[config.mk]
export PLATFORM = ihp-sg13g2
export DESIGN_NAME = sdt_arbiter_flat
export DESIGN_NICKNAME = d
export VERILOG_FILES = /design/src/rtl/sdt_pkg.sv /design/src/rtl/sdt_arbiter_if.sv /design/src/rtl/sdt_rr_pick.sv /design/src/rtl/sdt_arbiter.sv /design/src/flat_wrapper.sv
export SDC_FILE = /design/constraint.sdc
export NUM_CORES = 1
export LEC_CHECK = 0
export BUFFER_PORTS_ARGS = -buffer_cell sg13g2_buf_2
export CAP_MARGIN = 20
export CORE_ASPECT_RATIO = 0.6
export CORE_UTILIZATION = 35
export DETAILED_ROUTE_END_ITERATION = 10
export GPL_ROUTABILITY_DRIVEN = 0
export PLACE_DENSITY = 0.74
export SYNTH_ARGS = -nofsm -noshare
export SYNTH_HDL_FRONTEND = slang
export SYNTH_SLANG_ARGS = --single-unit
[constraint.sdc]
create_clock -name clk -period 1 [get_ports clk]
set_input_delay 0.1 -clock clk [delete_from_list [all_inputs] [get_ports clk]]
set_output_delay 0.1 -clock clk [all_outputs]
set_load 0.02 [all_outputs]
[src/rtl/sdt_pkg.sv]
// Shared types and helpers for the SDT arbiter slice.
// Latency: n/a (declarations only).
// Backpressure: n/a.
package sdt_pkg;

  typedef enum logic {
    IDLE = 1'b0,
    BUSY = 1'b1
  } state_e;

  // Index width that never collapses to zero, so a 1-master build still has a 1-bit index.
  function automatic int clog2_min1(input int n);
    return (n <= 2) ? 1 : $clog2(n);
  endfunction

  // Fill bit replicated across the read data returned to a master whose transaction was aborted.
  localparam logic RD_ERR_VALUE = 1'b1;

endpackage

[src/rtl/sdt_arbiter_if.sv]
// SDT bundle around the arbiter: NUM_MASTERS master ports plus one slave port and status.
// Latency: n/a (wiring only).
// Backpressure: SDT req/ack; a request is held until its one-cycle ack.
// Ports: m_* are per-master vectors packed with master i at slice i; s_* is the shared slave
// port; timeout/grant_valid/grant_idx report arbitration status.
// Modport slave is the arbiter's view (it is the target of the masters); modport master is
// the surrounding environment (masters plus the real SDT target).
interface sdt_arbiter_if #(
  parameter int NUM_MASTERS = 4,
  parameter int ADDR_WIDTH  = 8,
  parameter int DATA_WIDTH  = 8
);
  import sdt_pkg::*;

  localparam int IDX_WIDTH = clog2_min1(NUM_MASTERS);

  logic [NUM_MASTERS-1:0]            m_rd;
  logic [NUM_MASTERS-1:0]            m_wr;
  logic [NUM_MASTERS*ADDR_WIDTH-1:0] m_addr;
  logic [NUM_MASTERS*DATA_WIDTH-1:0] m_wr_data;
  logic [NUM_MASTERS*DATA_WIDTH-1:0] m_rd_data;
  logic [NUM_MASTERS-1:0]            m_ack;
  logic                              s_rd;
  logic                              s_wr;
  logic [ADDR_WIDTH-1:0]             s_addr;
  logic [DATA_WIDTH-1:0]             s_wr_data;
  logic [DATA_WIDTH-1:0]             s_rd_data;
  logic                              s_ack;
  logic                              timeout;
  logic                              grant_valid;
  logic [IDX_WIDTH-1:0]              grant_idx;

  modport slave (
    input  m_rd, m_wr, m_addr, m_wr_data, s_rd_data, s_ack,
    output m_rd_data, m_ack, s_rd, s_wr, s_addr, s_wr_data, timeout, grant_valid, grant_idx
  );

  modport master (
    output m_rd, m_wr, m_addr, m_wr_data, s_rd_data, s_ack,
    input  m_rd_data, m_ack, s_rd, s_wr, s_addr, s_wr_data, timeout, grant_valid, grant_idx
  );

endinterface

[src/rtl/sdt_rr_pick.sv]
// Round-robin picker: first set request strictly after 'last', wrapping around.
// Latency: purely combinational.
// Backpressure: none; any=0 when nobody requests.
// Ports: req (per-master request), last (previous winner) -> any, idx (winner).
module sdt_rr_pick
  import sdt_pkg::*;
#(
  parameter int NUM_MASTERS = 4,
  parameter int IDX_WIDTH   = clog2_min1(NUM_MASTERS)
) (
  input  logic [NUM_MASTERS-1:0] req,
  input  logic [IDX_WIDTH-1:0]   last,
  output logic                   any,
  output logic [IDX_WIDTH-1:0]   idx
);

  localparam int PW = $clog2(2 * NUM_MASTERS);

  // Two copies back to back let the search run upward from last+1 without modular indexing.
  logic [2*NUM_MASTERS-1:0] dbl;
  logic [PW-1:0]            pos;
  logic [PW-1:0]            wrapped;
  logic                     found;

  assign dbl = {req, req};

  always_comb begin
    any     = |req;
    idx     = '0;
    found   = 1'b0;
    pos     = '0;
    wrapped = '0;
    for (int k = 1; k <= NUM_MASTERS; k++) begin
      pos = PW'(last) + PW'(k);
      if (!found && dbl[pos]) begin
        found   = 1'b1;
        wrapped = (pos >= PW'(NUM_MASTERS)) ? pos - PW'(NUM_MASTERS) : pos;
        idx     = IDX_WIDTH'(wrapped);
      end
    end
  end

endmodule

[src/rtl/sdt_arbiter.sv]
// N-to-1 SDT arbiter: round-robin grant, one transaction in flight, optional abort timer.
// Latency: request reaches the slave one cycle after it is raised; ack/data return combinationally.
// Backpressure: losing masters simply hold their request; an IDLE cycle separates transactions.
// Ports: clk, rst (sync, active-high); bus carries the master vectors, slave port and status.
module sdt_arbiter
  import sdt_pkg::*;
#(
  parameter int NUM_MASTERS = 4,
  parameter int ADDR_WIDTH  = 8,
  parameter int DATA_WIDTH  = 8,
  parameter int TIMEOUT     = 16
) (
  input  logic         clk,
  input  logic         rst,
  sdt_arbiter_if.slave bus
);

  localparam int IW = clog2_min1(NUM_MASTERS);
  localparam int TW = clog2_min1((TIMEOUT > 1) ? TIMEOUT : 2);
  localparam logic [TW-1:0] T_LAST = (TIMEOUT > 0) ? TW'(TIMEOUT - 1) : '0;

  state_e                 state_q, state_d;
  logic [IW-1:0]          last_q;
  logic [IW-1:0]          grant_q;
  logic [TW-1:0]          timer_q;
  logic [NUM_MASTERS-1:0] req;
  logic                   pick_any;
  logic [IW-1:0]          pick_idx;
  logic                   g_req;
  logic                   ack_hit;
  logic                   expire;
  logic                   drop;

  assign req = bus.m_rd | bus.m_wr;

  sdt_rr_pick #(
    .NUM_MASTERS (NUM_MASTERS),
    .IDX_WIDTH   (IW)
  ) u_pick (
    .req  (req),
    .last (last_q),
    .any  (pick_any),
    .idx  (pick_idx)
  );

  // Completion priority: a slave ack always wins (including on the expiry cycle), then a
  // master that abandoned its request, then the timer.
  always_comb begin
    state_d = state_q;
    g_req   = req[grant_q];
    ack_hit = 1'b0;
    expire  = 1'b0;
    drop    = 1'b0;
    if (state_q == BUSY) begin
      if (bus.s_ack) begin
        ack_hit = 1'b1;
      end else if (!g_req) begin
        drop = 1'b1;
      end else if ((TIMEOUT != 0) && (timer_q == T_LAST)) begin
        expire = 1'b1;
      end
      if (ack_hit || drop || expire) begin
        state_d = IDLE;
      end
    end else if (pick_any) begin
      state_d = BUSY;
    end
  end

  always_ff @(posedge clk) begin
    if (rst) begin
      state_q <= IDLE;
    end else begin
      state_q <= state_d;
    end
  end

  // Timer is held at zero while idle so it starts from zero on the first BUSY cycle.
  always_ff @(posedge clk) begin
    if (rst) begin
      last_q  <= IW'(NUM_MASTERS - 1);
      grant_q <= '0;
      timer_q <= '0;
    end else if (state_q == IDLE) begin
      timer_q <= '0;
      if (pick_any) begin
        grant_q <= pick_idx;
      end
    end else begin
      timer_q <= timer_q + TW'(1);
      if (ack_hit || drop || expire) begin
        last_q <= grant_q;
      end
    end
  end

  always_comb begin
    bus.s_rd        = 1'b0;
    bus.s_wr        = 1'b0;
    bus.s_addr      = '0;
    bus.s_wr_data   = '0;
    bus.m_ack       = '0;
    bus.m_rd_data   = '0;
    bus.timeout     = expire;
    bus.grant_valid = (state_q == BUSY);
    bus.grant_idx   = grant_q;
    if (state_q == BUSY) begin
      bus.s_rd      = bus.m_rd[grant_q];
      bus.s_wr      = bus.m_wr[grant_q];
      bus.s_addr    = bus.m_addr[grant_q*ADDR_WIDTH +: ADDR_WIDTH];
      bus.s_wr_data = bus.m_wr_data[grant_q*DATA_WIDTH +: DATA_WIDTH];
    end
    if (ack_hit || expire) begin
      bus.m_ack[grant_q] = 1'b1;
      bus.m_rd_data[grant_q*DATA_WIDTH +: DATA_WIDTH] =
        ack_hit ? bus.s_rd_data : {DATA_WIDTH{RD_ERR_VALUE}};
    end
  end

endmodule

[src/flat_wrapper.sv]
// flat-port wrapper written by rule: the top's interface ports become plain ports
module sdt_arbiter_flat import sdt_pkg::*;
#(
  parameter int NUM_MASTERS = 4,
  parameter int ADDR_WIDTH  = 8,
  parameter int DATA_WIDTH  = 8,
  parameter int TIMEOUT     = 16
)
  (clk, rst, bus_m_rd, bus_m_wr, bus_m_addr, bus_m_wr_data, bus_s_rd_data, bus_s_ack, bus_m_rd_data, bus_m_ack, bus_s_rd, bus_s_wr, bus_s_addr, bus_s_wr_data, bus_timeout, bus_grant_valid, bus_grant_idx);
  sdt_arbiter_if #(.NUM_MASTERS(NUM_MASTERS), .ADDR_WIDTH(ADDR_WIDTH), .DATA_WIDTH(DATA_WIDTH)) bus_i ();
  input  logic clk;
  input  logic rst;
  input wire logic [$bits(bus_i.m_rd)-1:0] bus_m_rd;
  input wire logic [$bits(bus_i.m_wr)-1:0] bus_m_wr;
  input wire logic [$bits(bus_i.m_addr)-1:0] bus_m_addr;
  input wire logic [$bits(bus_i.m_wr_data)-1:0] bus_m_wr_data;
  input wire logic [$bits(bus_i.s_rd_data)-1:0] bus_s_rd_data;
  input wire logic [$bits(bus_i.s_ack)-1:0] bus_s_ack;
  output wire logic [$bits(bus_i.m_rd_data)-1:0] bus_m_rd_data;
  output wire logic [$bits(bus_i.m_ack)-1:0] bus_m_ack;
  output wire logic [$bits(bus_i.s_rd)-1:0] bus_s_rd;
  output wire logic [$bits(bus_i.s_wr)-1:0] bus_s_wr;
  output wire logic [$bits(bus_i.s_addr)-1:0] bus_s_addr;
  output wire logic [$bits(bus_i.s_wr_data)-1:0] bus_s_wr_data;
  output wire logic [$bits(bus_i.timeout)-1:0] bus_timeout;
  output wire logic [$bits(bus_i.grant_valid)-1:0] bus_grant_valid;
  output wire logic [$bits(bus_i.grant_idx)-1:0] bus_grant_idx;
  assign bus_i.m_rd = bus_m_rd;
  assign bus_i.m_wr = bus_m_wr;
  assign bus_i.m_addr = bus_m_addr;
  assign bus_i.m_wr_data = bus_m_wr_data;
  assign bus_i.s_rd_data = bus_s_rd_data;
  assign bus_i.s_ack = bus_s_ack;
  assign bus_m_rd_data = bus_i.m_rd_data;
  assign bus_m_ack = bus_i.m_ack;
  assign bus_s_rd = bus_i.s_rd;
  assign bus_s_wr = bus_i.s_wr;
  assign bus_s_addr = bus_i.s_addr;
  assign bus_s_wr_data = bus_i.s_wr_data;
  assign bus_timeout = bus_i.timeout;
  assign bus_grant_valid = bus_i.grant_valid;
  assign bus_grant_idx = bus_i.grant_idx;
  sdt_arbiter #(.NUM_MASTERS(NUM_MASTERS), .ADDR_WIDTH(ADDR_WIDTH), .DATA_WIDTH(DATA_WIDTH), .TIMEOUT(TIMEOUT)) u_core (.clk(clk), .rst(rst), .bus(bus_i));
endmodule
=== After elaboration in Yosys (flattened, before gate mapping) ===
Cells that the tools add are included.
W data, S select, Z words.

* $add $sub $neg: 10
* Magnitude comparators: 10
* Eq/ne operators: 1
* Shift-type cells: 4
* Muxes and demuxes: 49
* Bitwise logic cells: 3
* Reduce and logical (&&, ||, !) cells: 16

{| class="wikitable"
|+ Operators by type and width
! kind !! count
|-
| $shiftx A32 B6 Y8 || 2
|-
| $neg A5 Y34 || 1
|-
| $shift A8 B34 Y32 const A || 1
|-
| $shiftx A8 B34 Y32 || 1
|-
| $and A32 B32 Y32 || 1
|-
| $mux W32 || 1
|-
| $mux W1 || 28
|-
| $mux W8 || 3
|-
| $lt A3 B4 Y1 const B || 4
|-
| $mux W2 || 8
|-
| $bmux W1 S3 || 4
|-
| $ge A3 B3 Y1 const B || 4
|-
| $sub A2 B1 Y2 const B || 4
|-
| $add A2 B2 Y3 const B || 2
|-
| $bmux W1 S2 || 3
|-
| $logic_or A1 B1 Y1 || 5
|-
| $add A4 B1 Y4 const B || 1
|-
| $eq A4 B4 Y1 const B || 1
|-
| $logic_and A1 B1 Y1 || 4
|-
| $mux W4 || 1
|-
| $or A4 B4 Y4 || 1
|-
| $reduce_and A2 Y1 || 2
|-
| $reduce_or A4 Y1 || 1
|-
| $add A2 B1 Y3 const B || 1
|-
| other kinds (7) || 9
|}

* Register bits: 9
* Input bits: 83
* Output and inout port bits: 58
* Logic and storage cells: 97

=== Longest topological paths before layout ===
Gate-level depths: netlist (run 1).

* Depth after elaboration: 13
* Depth in mapped cells: 7
* Depth with buffers taken out: 5

=== By module ===
Synthesis (run 1) repeated with hierarchy kept, for this count alone.

* Cells, all modules: 183
* Area, all modules: 2672.5 um^2

{| class="wikitable"
|+ Modules (own cells, without submodules)
! module !! times used !! cells an instance !! area an instance (um^2)
|-
| sdt_arbiter || 1 || 168 || 2545.6
|-
| sdt_rr_pick || 1 || 15 || 127.0
|}

=== Worst setup path after synthesis (run 1) ===
OpenSTA, ideal clock, no wires.

* Path kind: register to output
* Start: register u_core.grant_q[0], in the netlist u_core.bus.grant_idx[0]
* End: output port bus_m_rd_data[24]
* Arrival time: 0.985 ns
* Required time: 0.900 ns
* Slack: -0.085 ns
* Stages on the path, launching flop included: 6
* Buffers on the path: 3
* Cell sequence: dfrbpq_1 > buf_4 > buf_2 > nand4_1 > buf_1 > nor2_1

* Cells in the longest elaborated chain, start to end: 8

{| class="wikitable"
|+ RTL lines
! element !! line !! text
|-
| start, declared || sdt_arbiter.sv:24 || <nowiki>logic [IW-1:0] grant_q;</nowiki>
|-
| start signal, assigned || sdt_arbiter.sv:87 || <nowiki>grant_q <= pick_idx;</nowiki>
|-
| parallel branches: the longest is 7 deep, another holds $neg A5 Y34 || n/a ||
|-
| $mux W32 * || sdt_arbiter.sv:113 || <nowiki>if (ack_hit || expire) begin</nowiki>
|-
| end, declared || flat_wrapper.sv:19 || <nowiki>output wire logic [$bits(bus_i.m_rd_data)-1:0] bus_m_rd_data;</nowiki>
|}

Every way passes the cells marked *. The select of a mux whose other input is x is not followed.

=== Worst setup path after layout (run 1) ===
* Start: register u_core.timer_q[2]
* End: output port bus_m_rd_data[26]

* Cells in the longest elaborated chain, start to end: 8

{| class="wikitable"
|+ RTL lines
! element !! line !! text
|-
| start, declared || sdt_arbiter.sv:25 || <nowiki>logic [TW-1:0] timer_q;</nowiki>
|-
| start signal, assigned || sdt_arbiter.sv:90 || <nowiki>timer_q <= timer_q + TW'(1);</nowiki>
|-
| $eq A4 B4 Y1 || sdt_arbiter.sv:59 || <nowiki>end else if ((TIMEOUT != 0) && (timer_q == T_LAST)) begin</nowiki>
|-
| $mux W1 || sdt_arbiter.sv:59 ||
|-
| $mux W1 || sdt_arbiter.sv:57 || <nowiki>end else if (!g_req) begin</nowiki>
|-
| $mux W1 || sdt_arbiter.sv:55 || <nowiki>if (bus.s_ack) begin</nowiki>
|-
| $mux W1 (2 in a row) || sdt_arbiter.sv:54 || <nowiki>if (state_q == BUSY) begin</nowiki>
|-
| $logic_or A1 B1 Y1 || sdt_arbiter.sv:113 ||
|-
| $mux W32 || sdt_arbiter.sv:113 ||
|}

Every way passes these cells. The select of a mux whose other input is x is not followed.

==> results.py, run 1 <==
metrics = {
    "clock_tree": {
        "cts_hold_buffers": 0,
        "clock_path_buffers": 2,
        "cts.sinks": 9,
        "clk_latency_ns": 0.17,
        "clock-root-buffer": "buf_4",
        "clk_pin_slew_ns": 0.04,
        "cts_inserted_buffers": 3,
        "htreeDepth": 1,
        "cts_tree": "built",
    },
    "layout": {
        "final_area_sq_um": 5160,
        "layout_common_cells": "114 x buf_2, 44 x buf_8, 34 x buf_1, 28 x nor2_2, 23 x nor2_1",
        "drive_gt1_share_pct": 57.7,
        "final_core_util_pct": 79.0,
        "diodes": 0,
        "fin_nets": 455,
        "area_growth_syn_to_layout_pct": 109,
        "layout_commonest_cell": "buf_2",
    },
    "synthesis": {
        "synthXorXnorAreaFrac_pct": 1.76,
        "synth-compound-area-share_pct": 8.44,
        "synth-simple-area-share_pct": 31.1,
        "yosys_warnings": 1,
        "synth_comb_area_leader": "multiplexers",
        "yosysTopAreaCell": "mux4_1",
        "synth_top_area_share_pct": 29.3,
        "synth-seq-cells": 9,
        "yosysUniqueCellTypes": 29,
        "muxShareOfSynthArea_pct": 31.5,
        "synthTopCellsByArea": "mux4_1 29%, dfrbpq_1 18%, nor2_1 15%, and2_1 6.6%, a21oi_1 3.7%",
        "synth_cells": 172,
        "synth_area_sq_um": 2470,
        "ys_seq_area_share_pct": 17.8,
        "postSynthAreaPerCell_sq_um": 14.4,
    },
    "hold_path": {
        "worstHoldPathType": "in -> reg",
    },
    "grt": {
        "track_usage_pct": 8.87,
        "grt_pass1_wl_um": 14200,
        "antenna_found_initial": 0,
        "grt_pass1_vias": 2002,
        "grt_max_degree": 9,
        "gr-total-overflow": 0,
    },
    "placement": {
        "placed_cell_area_sq_um": 4120,
        "hpwl_um": 8280,
        "port_buffers": 140,
        "pre_cts_ws_ns": -0.104,
    },
    "floorplanning": {
        "ios": 141,
        "rows": 16,
        "die_area_sq_um": 14400,
        "start_util_pct": 37.9,
        "die_w_um": 144,
        "taps": 0,
        "die_h_um": 100,
        "coreArea_sq_um": 6530,
    },
    "worst_setup_path": {
        "crit_buf_inv": 3,
        "arrival_ns": 1.23,
        "slowest_stage": "and4_1",
        "critPathRequiredTime_ns": 0.90,
        "cp_slowest_stage_delay_ns": 0.21,
        "path_common_cell": "buf_4",
        "worst-path-max-fanout": 6,
        "critPathTopFamily": "simple AND/OR/NAND/NOR gates",
        "start_kind": "register",
        "end_kind": "output port",
        "crit_type": "reg -> out",
        "cp_cell_sequence": "and4_1 > a21o_1 > nand4_1 > buf_4 > buf_4 > nor2_2 > buf_8",
    },
    "timing": {
        "drv_fanout": 0,
        "finalHoldViolations": 0,
        "slew_headroom_pct": 89.3,
        "worst_slew_pin_slew_ns": 0.269,
        "fin_ws_ns": -0.334,
        "hold_ws_ns": 0.0710,
        "fmax_ghz": 0.750,
        "slew_viol_final": 0,
        "finClkSkew_ns": 0.00251,
        "fin_crit_sh_pct": 133,
        "min_period_ns": 1.33,
        "rsz0062_at_grt": "true",
        "finalSetupViolations": 58,
    },
    "drt": {
        "wl_per_cell_um": 28.6,
        "drtPass1Iterations": 4,
        "vias_per_cell": 5.21,
        "drcViolationCount": 0,
        "dr_total_vias": 1933,
        "ant_nets": 0,
        "drt_wl_total_um": 10600,
        "drtIter0Drc": 128,
    },
    "job": {
        "cap_violations": 0,
    },
    "run_status": {
        "status": "finished with violations",
        "violations": "setup timing",
    },
    "power": {
        "fin_total_pwr_mw": 1.71,
        "peakVddDrop_mv": 6.30,
        "p_leak_nw": 154,
        "power_density_nw_per_um2": 331,
    },
}
worst reg2reg max path, stage delays in order, from the launching register on:
cell,delay [ns]
dfrbpq_2,0.20
buf_2,0.09
buf_8,0.07
mux4_1,0.21
buf_1,0.08
a21o_1,0.11
mux2_1,0.16
nand2b_1,0.08
cells by family (layout without fill, tap and decap cells):
logic type,count (synthesis),in the layout
buffers and inverters,24,215
muxes,22,22
other,1,9
AOI/OAI and AO/OA,20,20
xor gates and xnor gates,3,3
and+or+nand+nor,93,93
DFF,9,9
registers in the layout, indices dropped and copies added, names as in the netlist:
register                flops
u_core.bus.grant_idx        2
u_core.last_q               2
u_core.bus.grant_valid      1
u_core.timer_q              4
final cells by class:
cell class	instances	area [sq um]
inverters	9	58.1
clock buffers	3	43.5
repair buffers	202	2620
tie cells	9	65.3
fillers	261	1370
multi-input cells	138	1920
flip-flops and latches	9	446
clock inverters	1	5.44
final timing paths:
check,from,slack (ns),to,depth (start not counted)
max,u_core.timer_q[2],-0.33,bus_m_rd_data[26],7
min,rst,0.07,u_core.bus.grant_valid,2
max reg2reg,u_core.bus.grant_idx[1],-0.11,u_core.last_q[1],7
min reg2reg,u_core.last_q[0],0.37,u_core.last_q[0],2
power by group:
| group | switching [mW] | internal (mW) |
|---|---|---|
| Clock | 0.0825 | 0.113 |
| Sequential | 0.0173 | 0.509 |
| Combinational | 0.377 | 0.610 |
| Total | 0.477 | 1.23 |
metrics by stage:
step           instances  TNS, ns
2_1_floorplan        180    -1.45
6_report             371   -11.84
5_1_grt              371   -15.16
3_3_place_gp         351   -0.471
3_5_place_dp         351    -1.10
4_1_cts              364    -8.35
cell usage after synthesis (all sizes together):
| library cell | instances |
|---|---|
| nand3 | 5 |
| xor2 | 2 |
| nand3b | 1 |
| mux2 | 3 |
| a21o | 7 |
| buf | 15 |
| inv | 9 |
| nor2 | 51 |
| nand2 | 6 |
| o21ai | 2 |
| or3 | 1 |
| nand4 | 1 |
| xnor2 | 1 |
| a22oi | 1 |
| a21oi | 10 |
| dfrbpq | 9 |
| nand2b | 2 |
| and2 | 18 |
| or2 | 4 |
| tiehi | 1 |
| and4 | 2 |
| nor4 | 2 |
| mux4 | 19 |
metal layers:
| layer | GRT usage, % | wire length (um) | up-vias |
|---|---|---|---|
| Metal1 | - | - | 1013 |
| Metal2 | 21.9 | 5470 | 852 |
| Metal3 | 14.4 | 4770 | 68 |
| Metal4 | 0.0671 | 384 | 0 |
| Metal5 | 0 | 0 | - |
what timing repair did:
item,in CTS,in global routing
setup buffers,10,10
hold endpoints to repair,0,0
pin swaps,6,6
resized for setup,51,49
endpoints found under the setup margin,55,58
Note: power is estimated with default switching activity, not from simulation.
==> run 2, diff against run 1 <==
--- a/config.mk
+++ b/config.mk
@@ -7,7 +7,7 @@
 export LEC_CHECK = 0
 export BUFFER_PORTS_ARGS = -buffer_cell sg13g2_buf_2
 export CAP_MARGIN = 20
-export CORE_ASPECT_RATIO = 0.6
+export CORE_ASPECT_RATIO = 1.1
 export CORE_UTILIZATION = 35
 export DETAILED_ROUTE_END_ITERATION = 10
 export GPL_ROUTABILITY_DRIVEN = 0
==> run 2 against run 1 <==
Effect of this change: the run still ends with setup timing unresolved; fmax up 6.4%; critical path depth down 1; register-to-register slack better by 0.10 ns; worst setup slack better by 0.080 ns; clock-buffer cell count unchanged; via count down 5.6%; sequential power about the same; sequential share of layout area up 0.12 points; flip-flop and latch count unchanged; power down 2.5%; core utilization down 1.5 points; design area down 0.53%.
==> results.py, run 2 (synthesized netlist as in run 1, its figures left out) <==
metrics = {
    "run_status": {
        "status": "finished with violations",
        "violations": "setup timing",
    },
    "timing": {
        "rsz0062_at_grt": "true",
        "drv_fanout": 0,
        "fin_crit_sh_pct": 125,
        "finalHoldViolations": 0,
        "slew_viol_final": 0,
        "min_period_ns": 1.25,
        "finalSetupViolations": 56,
        "fin_ws_ns": -0.254,
        "hold_ws_ns": 0.0618,
        "final.setup.tns_ns": -9.04,
        "fmax_ghz": 0.798,
        "finClkSkew_ns": 0.00174,
        "worst_slew_pin_slew_ns": 0.315,
        "slew_headroom_pct": 87.5,
    },
    "worst_setup_path": {
        "rr_worst_depth": 5,
        "r2r-start": "u_core.bus.grant_idx[1]",
        "r2r_end": "u_core.last_q[1]",
        "end_kind": "output port",
        "cp_slowest_stage_delay_ns": 0.19,
        "slowest_stage": "dfrbpq_2",
        "critPathRequiredTime_ns": 0.90,
        "worst-path-max-fanout": 8,
        "cp_cell_sequence": "and4_1 > a21o_1 > nand3b_1 > buf_8 > nor2_2 > buf_2",
        "arrival_ns": 1.15,
        "r2r_slack_ns": -0.01,
        "start_kind": "register",
        "crit_type": "reg -> out",
    },
    "power": {
        "switching_power_mw": 0.458,
        "power.internal_mw": 1.21,
        "p_leak_nw": 162,
        "fin_total_pwr_mw": 1.67,
        "netSwitchingFraction_pct": 27.5,
        "power_density_nw_per_um2": 325,
        "clockPowerShare_pct": 11.6,
        "sequentialPowerShare_pct": 31.6,
        "pwr-share-comb_pct": 56.8,
        "peakVddDrop_mv": 3.93,
    },
    "placement": {
        "hpwl_um": 7880,
        "pre_cts_ws_ns": -0.0836,
        "placedCellCount": 345,
        "placed_cell_area_sq_um": 4050,
        "port_buffers": 140,
    },
    "layout": {
        "multi_input_area_sq_um": 1910,
        "fin_nets": 443,
        "final_core_util_pct": 77.4,
        "largest_register_ffs": 4,
        "final_area_sq_um": 5130,
        "diodes": 0,
        "nFillCells": 278,
        "regMostFlops": "u_core.timer_q",
        "area_growth_syn_to_layout_pct": 107,
        "layout_common_cells": "108 x buf_2, 44 x buf_8, 31 x nor2_2, 27 x buf_1, 20 x nor2_1",
        "fin_cells": 359,
        "register_area_sq_um": 450,
        "drive_gt1_share_pct": 58.5,
        "layout_commonest_cell": "buf_2",
    },
    "hold_path": {
        "hold_depth": 2,
        "holdPathEnd": "u_core.bus.grant_valid",
        "min_from": "rst",
        "worstHoldPathType": "in -> reg",
    },
    "drt": {
        "vias_per_cell": 5.08,
        "drtPass1Iterations": 4,
        "dr_total_vias": 1824,
        "wl_per_cell_um": 27.6,
        "drtIter0Drc": 83,
        "drt_wl_total_um": 9900,
        "drcViolationCount": 0,
        "ant_nets": 0,
    },
    "clock_tree": {
        "cts_inserted_buffers": 3,
        "cts_tree": "built",
        "htreeDepth": 1,
        "clk_latency_ns": 0.17,
        "cts_hold_buffers": 0,
        "clock_path_buffers": 2,
        "clock-root-buffer": "buf_4",
        "clk_pin_slew_ns": 0.04,
        "cts.sinks": 9,
    },
    "floorplanning": {
        "ios": 141,
        "coreArea_sq_um": 6630,
        "die_area_sq_um": 14200,
        "taps": 0,
        "die_w_um": 115,
        "rows": 22,
        "start_util_pct": 37.3,
        "die_h_um": 123,
    },
    "grt": {
        "grt_pass1_vias": 1908,
        "grt_pass1_wl_um": 13600,
        "gr-usage-metal3_pct": 12.5,
        "gr-total-overflow": 0,
        "grt_util_metal4_pct": 0,
        "grt_max_degree": 9,
        "grt.busiest_layer": "Metal2",
        "antenna_found_initial": 0,
        "use_metal2_pct": 22.3,
        "track_usage_pct": 8.49,
    },
    "job": {
        "cap_violations": 0,
    },
}
-- run 2: cell count changes in the layout (fill, tap and decap cells not counted), sizes merged --
cell	change
buf	-12
-- run 2: worst max-delay path, delay by kind of cell, from the launching register on --
kind	cells	cell delay, ns
compound gates	1	0.13
buf+inv	2	0.26
flops	1	0.19
simple gates	3	0.41
-- run 2: layout make-up --
cell class	count	area share, %
tie	9	1.27
inverter	9	1.24
timing repair buffer	190	50.5
sequential	9	8.77
clock buffer	3	0.849
multi-input combinational	138	37.3
clock inverter	1	0.106
-- run 2: layer usage --
layer   wire length, um  share of wire, %
Metal2             5770                58
Metal4               47              0.47
Metal5                0                 0
Metal3             4080                41
-- run 2: power groups by stage --
stage	registers (mW)	logic (mW)	clock network, mW
6_report	0.526	0.946	0.194
5_1_grt	0.527	1.00	0.219
4_1_cts	0.524	0.850	0.200
3_5_place_dp	0.528	0.711	0
3_3_place_gp	0.527	0.699	0
2_1_floorplan	0.528	0.437	0
-- run 2: worst max path at each step --
| stage | start | endpoint | slack, ns | cells after the start |
|---|---|---|---|---|
| 2_1_floorplan | u_core.bus.grant_idx[0] | bus_s_addr[0] | -0.04 | 4 |
| 3_3_place_gp | u_core.timer_q[0] | bus_m_rd_data[30] | -0.06 | 6 |
| 3_5_place_dp | u_core.timer_q[1] | bus_m_rd_data[24] | -0.08 | 6 |
| 4_1_cts | u_core.timer_q[2] | bus_m_rd_data[24] | -0.23 | 6 |
| 5_1_grt | u_core.timer_q[0] | bus_m_rd_data[28] | -0.35 | 6 |
| 6_report | u_core.timer_q[1] | bus_m_rd_data[5] | -0.25 | 6 |
-- run 2: repair_timing --
action	in CTS	in global routing
resized for setup	65	36
pin swaps	19	3
setup buffers	4	7
setup endpoints to repair	55	57
cloned	0	0
==> run 3, diff against run 2 <==
--- a/config.mk
+++ b/config.mk
@@ -5,13 +5,14 @@
 export SDC_FILE = /design/constraint.sdc
 export NUM_CORES = 1
 export LEC_CHECK = 0
+export ABC_AREA = 1
 export BUFFER_PORTS_ARGS = -buffer_cell sg13g2_buf_2
 export CAP_MARGIN = 20
 export CORE_ASPECT_RATIO = 1.1
 export CORE_UTILIZATION = 35
 export DETAILED_ROUTE_END_ITERATION = 10
 export GPL_ROUTABILITY_DRIVEN = 0
-export PLACE_DENSITY = 0.74
+export PLACE_DENSITY = 0.73
 export SYNTH_ARGS = -nofsm -noshare
 export SYNTH_HDL_FRONTEND = slang
 export SYNTH_SLANG_ARGS = --single-unit
==> run 3 against run 2 <==
Effect of this change: the flow still finishes with violations (setup timing); sequential share of layout area is 0.16 points higher; worst setup slack worse by 0.18 ns; area after synthesis is 2.3% higher; global-route usage up 0.94 points; clock skew rose by 0.0017 ns; register-to-register slack got worse by 0.06 ns; synthesized cell count is 51% higher; hold slack improved by 0.0069 ns; first-iteration DRC count up 100%; clock power about the same; clock-buffer cell count did not move; flip-flop and latch count unchanged; largest cell class unchanged.
==> results.py, run 3 <==
metrics = {
    "run_status": {
        "status": "finished with violations",
        "violations": "setup timing",
    },
    "clock_tree": {
        "clock_path_buffers": 2,
        "cts.sinks": 9,
        "cts_tree": "built",
        "cts_hold_buffers": 0,
        "clock-root-buffer": "buf_4",
        "cts_inserted_buffers": 3,
        "htreeDepth": 1,
        "clk_pin_slew_ns": 0.04,
        "clk_latency_ns": 0.16,
    },
    "grt": {
        "track_usage_pct": 9.43,
        "grt_max_degree": 9,
        "grt_pass1_vias": 2313,
        "grt_pass1_wl_um": 15500,
        "antenna_found_initial": 0,
        "gr-total-overflow": 0,
    },
    "drt": {
        "metal2_length_um": 6010,
        "drtPass1Iterations": 4,
        "wl_metal4_um": 399,
        "drt_wl_total_um": 10300,
        "dr_total_vias": 2393,
        "drtIter0Drc": 169,
        "dr_wl_metal3_um": 3930,
        "wl_per_cell_um": 21.7,
        "drcViolationCount": 0,
        "route.top_layer_used": "Metal4",
        "vias_per_cell": 5.03,
        "ant_nets": 0,
    },
    "synthesis": {
        "synth_cells": 259,
        "synthTopCellsByArea": "nor2_1 20%, dfrbpq_1 17%, nand2_1 9.8%, a221oi_1 9.2%, a21oi_1 8.2%",
        "yosys_most_used_dff": "dfrbpq_1",
        "synth-seq-cells": 9,
        "yosysUniqueCellTypes": 21,
        "synth_area_sq_um": 2530,
        "synth_top_area_share_pct": 20.1,
        "ys_seq_area_share_pct": 17.4,
        "synthTopCellsByCount": "70 x nor2_1, 34 x inv_1, 34 x nand2_1",
        "yosysTopAreaCell": "nor2_1",
        "yosys_warnings": 1,
        "synth.most_common_cell": "nor2_1",
        "postSynthAreaPerCell_sq_um": 9.77,
    },
    "layout": {
        "final_area_sq_um": 4980,
        "multi_input_area_sq_um": 1890,
        "layout_commonest_cell": "buf_2",
        "layout_common_cells": "140 x buf_2, 50 x buf_1, 37 x nor2_1, 35 x nor2_2, 31 x inv_1",
        "drive_gt1_share_pct": 48.1,
        "fin_nets": 560,
        "diodes": 0,
        "largest_register_ffs": 4,
        "area_growth_syn_to_layout_pct": 96.9,
        "regMostFlops": "u_core.timer_q",
        "register_area_sq_um": 445,
        "nFillCells": 368,
    },
    "worst_setup_path": {
        "crit_type": "reg -> out",
        "end_kind": "output port",
        "arrival_ns": 1.33,
        "cp_cell_sequence": "nor2_2 > nand2_2 > nand2_2 > nor2_2 > nand2_2 > nand3_1 > nand2_2 > buf_1 > nand2_2 > buf_8 > nor2_2 > buf_8",
        "slowest_stage": "dfrbpq_2",
        "path_common_cell": "nand2_2",
        "worst-path-max-fanout": 5,
        "critPathTopFamily": "simple AND/OR/NAND/NOR gates",
        "start_kind": "register",
        "cp_slowest_stage_delay_ns": 0.23,
        "critPathRequiredTime_ns": 0.90,
        "crit_buf_inv": 3,
    },
    "timing": {
        "finClkSkew_ns": 0.00343,
        "drv_fanout": 0,
        "fin_ws_ns": -0.433,
        "fin_crit_sh_pct": 143,
        "final.setup.tns_ns": -20.10,
        "min_period_ns": 1.43,
        "rsz0062_at_grt": "true",
        "slew_viol_final": 0,
        "worst_slew_pin_slew_ns": 0.254,
        "finalHoldViolations": 0,
        "finalSetupViolations": 58,
        "slew_headroom_pct": 89.9,
        "hold_ws_ns": 0.0687,
        "fmax_ghz": 0.698,
    },
    "hold_path": {
        "worstHoldPathType": "in -> reg",
    },
    "floorplanning": {
        "die_w_um": 116,
        "taps": 0,
        "die_area_sq_um": 14400,
        "rows": 23,
        "die_h_um": 124,
        "ios": 141,
        "start_util_pct": 36.1,
        "coreArea_sq_um": 7010,
    },
    "power": {
        "power_density_nw_per_um2": 415,
        "peakVddDrop_mv": 4.37,
        "p_leak_nw": 173,
    },
    "job": {
        "cap_violations": 0,
    },
    "placement": {
        "port_buffers": 140,
        "placed_cell_area_sq_um": 4320,
        "pre_cts_ws_ns": -0.241,
        "hpwl_um": 8690,
    },
}
-- run 3: routing by layer --
layer   up-vias  GRT usage [%]
Metal5        -              0
Metal4        0          0.364
Metal3       66           12.7
Metal2     1050           26.7
Metal1     1277              -
-- run 3: worst register-to-register path: stages, from the launching register on --
cell      delay (ns)
dfrbpq_2        0.23
nor2_2          0.13
nand2_2         0.08
nand2_2         0.04
nor2_2          0.04
nand2_2         0.03
buf_1           0.07
nand3_1         0.14
nand3_1         0.08
nand3_1         0.10
-- run 3: cells by family (layout without fill, tap and decap cells) --
| family | after synthesis | in the layout | share of synthesized area (%) |
|---|---|---|---|
| compound gates | 60 | 60 | 25.0 |
| other cells | 1 | 9 | 0.287 |
| buf+inv | 49 | 258 | 13.6 |
| flops | 9 | 9 | 17.4 |
| xor+xnor | 1 | 1 | 0.574 |
| simple gates | 139 | 139 | 43.1 |
-- run 3: cell type report --
class | instances | share of cell area [%]
inverter | 35 | 4.15
clock inverter | 1 | 0.109
tie | 9 | 1.31
sequential | 9 | 8.93
clock buffer | 3 | 0.874
timing repair buffer | 219 | 46.7
multi-input combinational | 200 | 38.0
-- run 3: final timing paths --
| kind | cells after the start | slack (ns) | startpoint | to |
|---|---|---|---|---|
| worst min register to register | 2 | 0.36 | u_core.timer_q[0] | u_core.timer_q[0] |
| worst min-delay path | 2 | 0.07 | rst | u_core.bus.grant_valid |
| worst max-delay path | 12 | -0.43 | u_core.bus.grant_idx[0] | bus_m_rd_data[13] |
| worst max register to register | 9 | -0.07 | u_core.bus.grant_idx[0] | u_core.last_q[0] |
-- run 3: per-stage QoR --
stage / std cells / total power, mW / utilization (%)
3_3_place_gp: 458 / 1.55 / 61.6
5_1_grt: 476 / 2.19 / 71.0
2_1_floorplan: 267 / 1.15 / -
4_1_cts: 477 / 2.01 / 70.0
6_report: 476 / 2.06 / 71.0
3_5_place_dp: 458 / 1.57 / 61.6
-- run 3: repair_timing --
| action | 4_1_cts | 5_1_grt |
|---|---|---|
| resized for setup | 73 | 11 |
| pin swaps | 13 | 20 |
| setup endpoints to repair | 60 | 60 |
| hold endpoints to repair | 0 | 0 |
| setup buffers | 17 | 4 |
-- run 3: report_power, final --
part           switching, mW  internal [mW]
registers             0.0253          0.522
logic                  0.667          0.659
clock network         0.0786          0.113
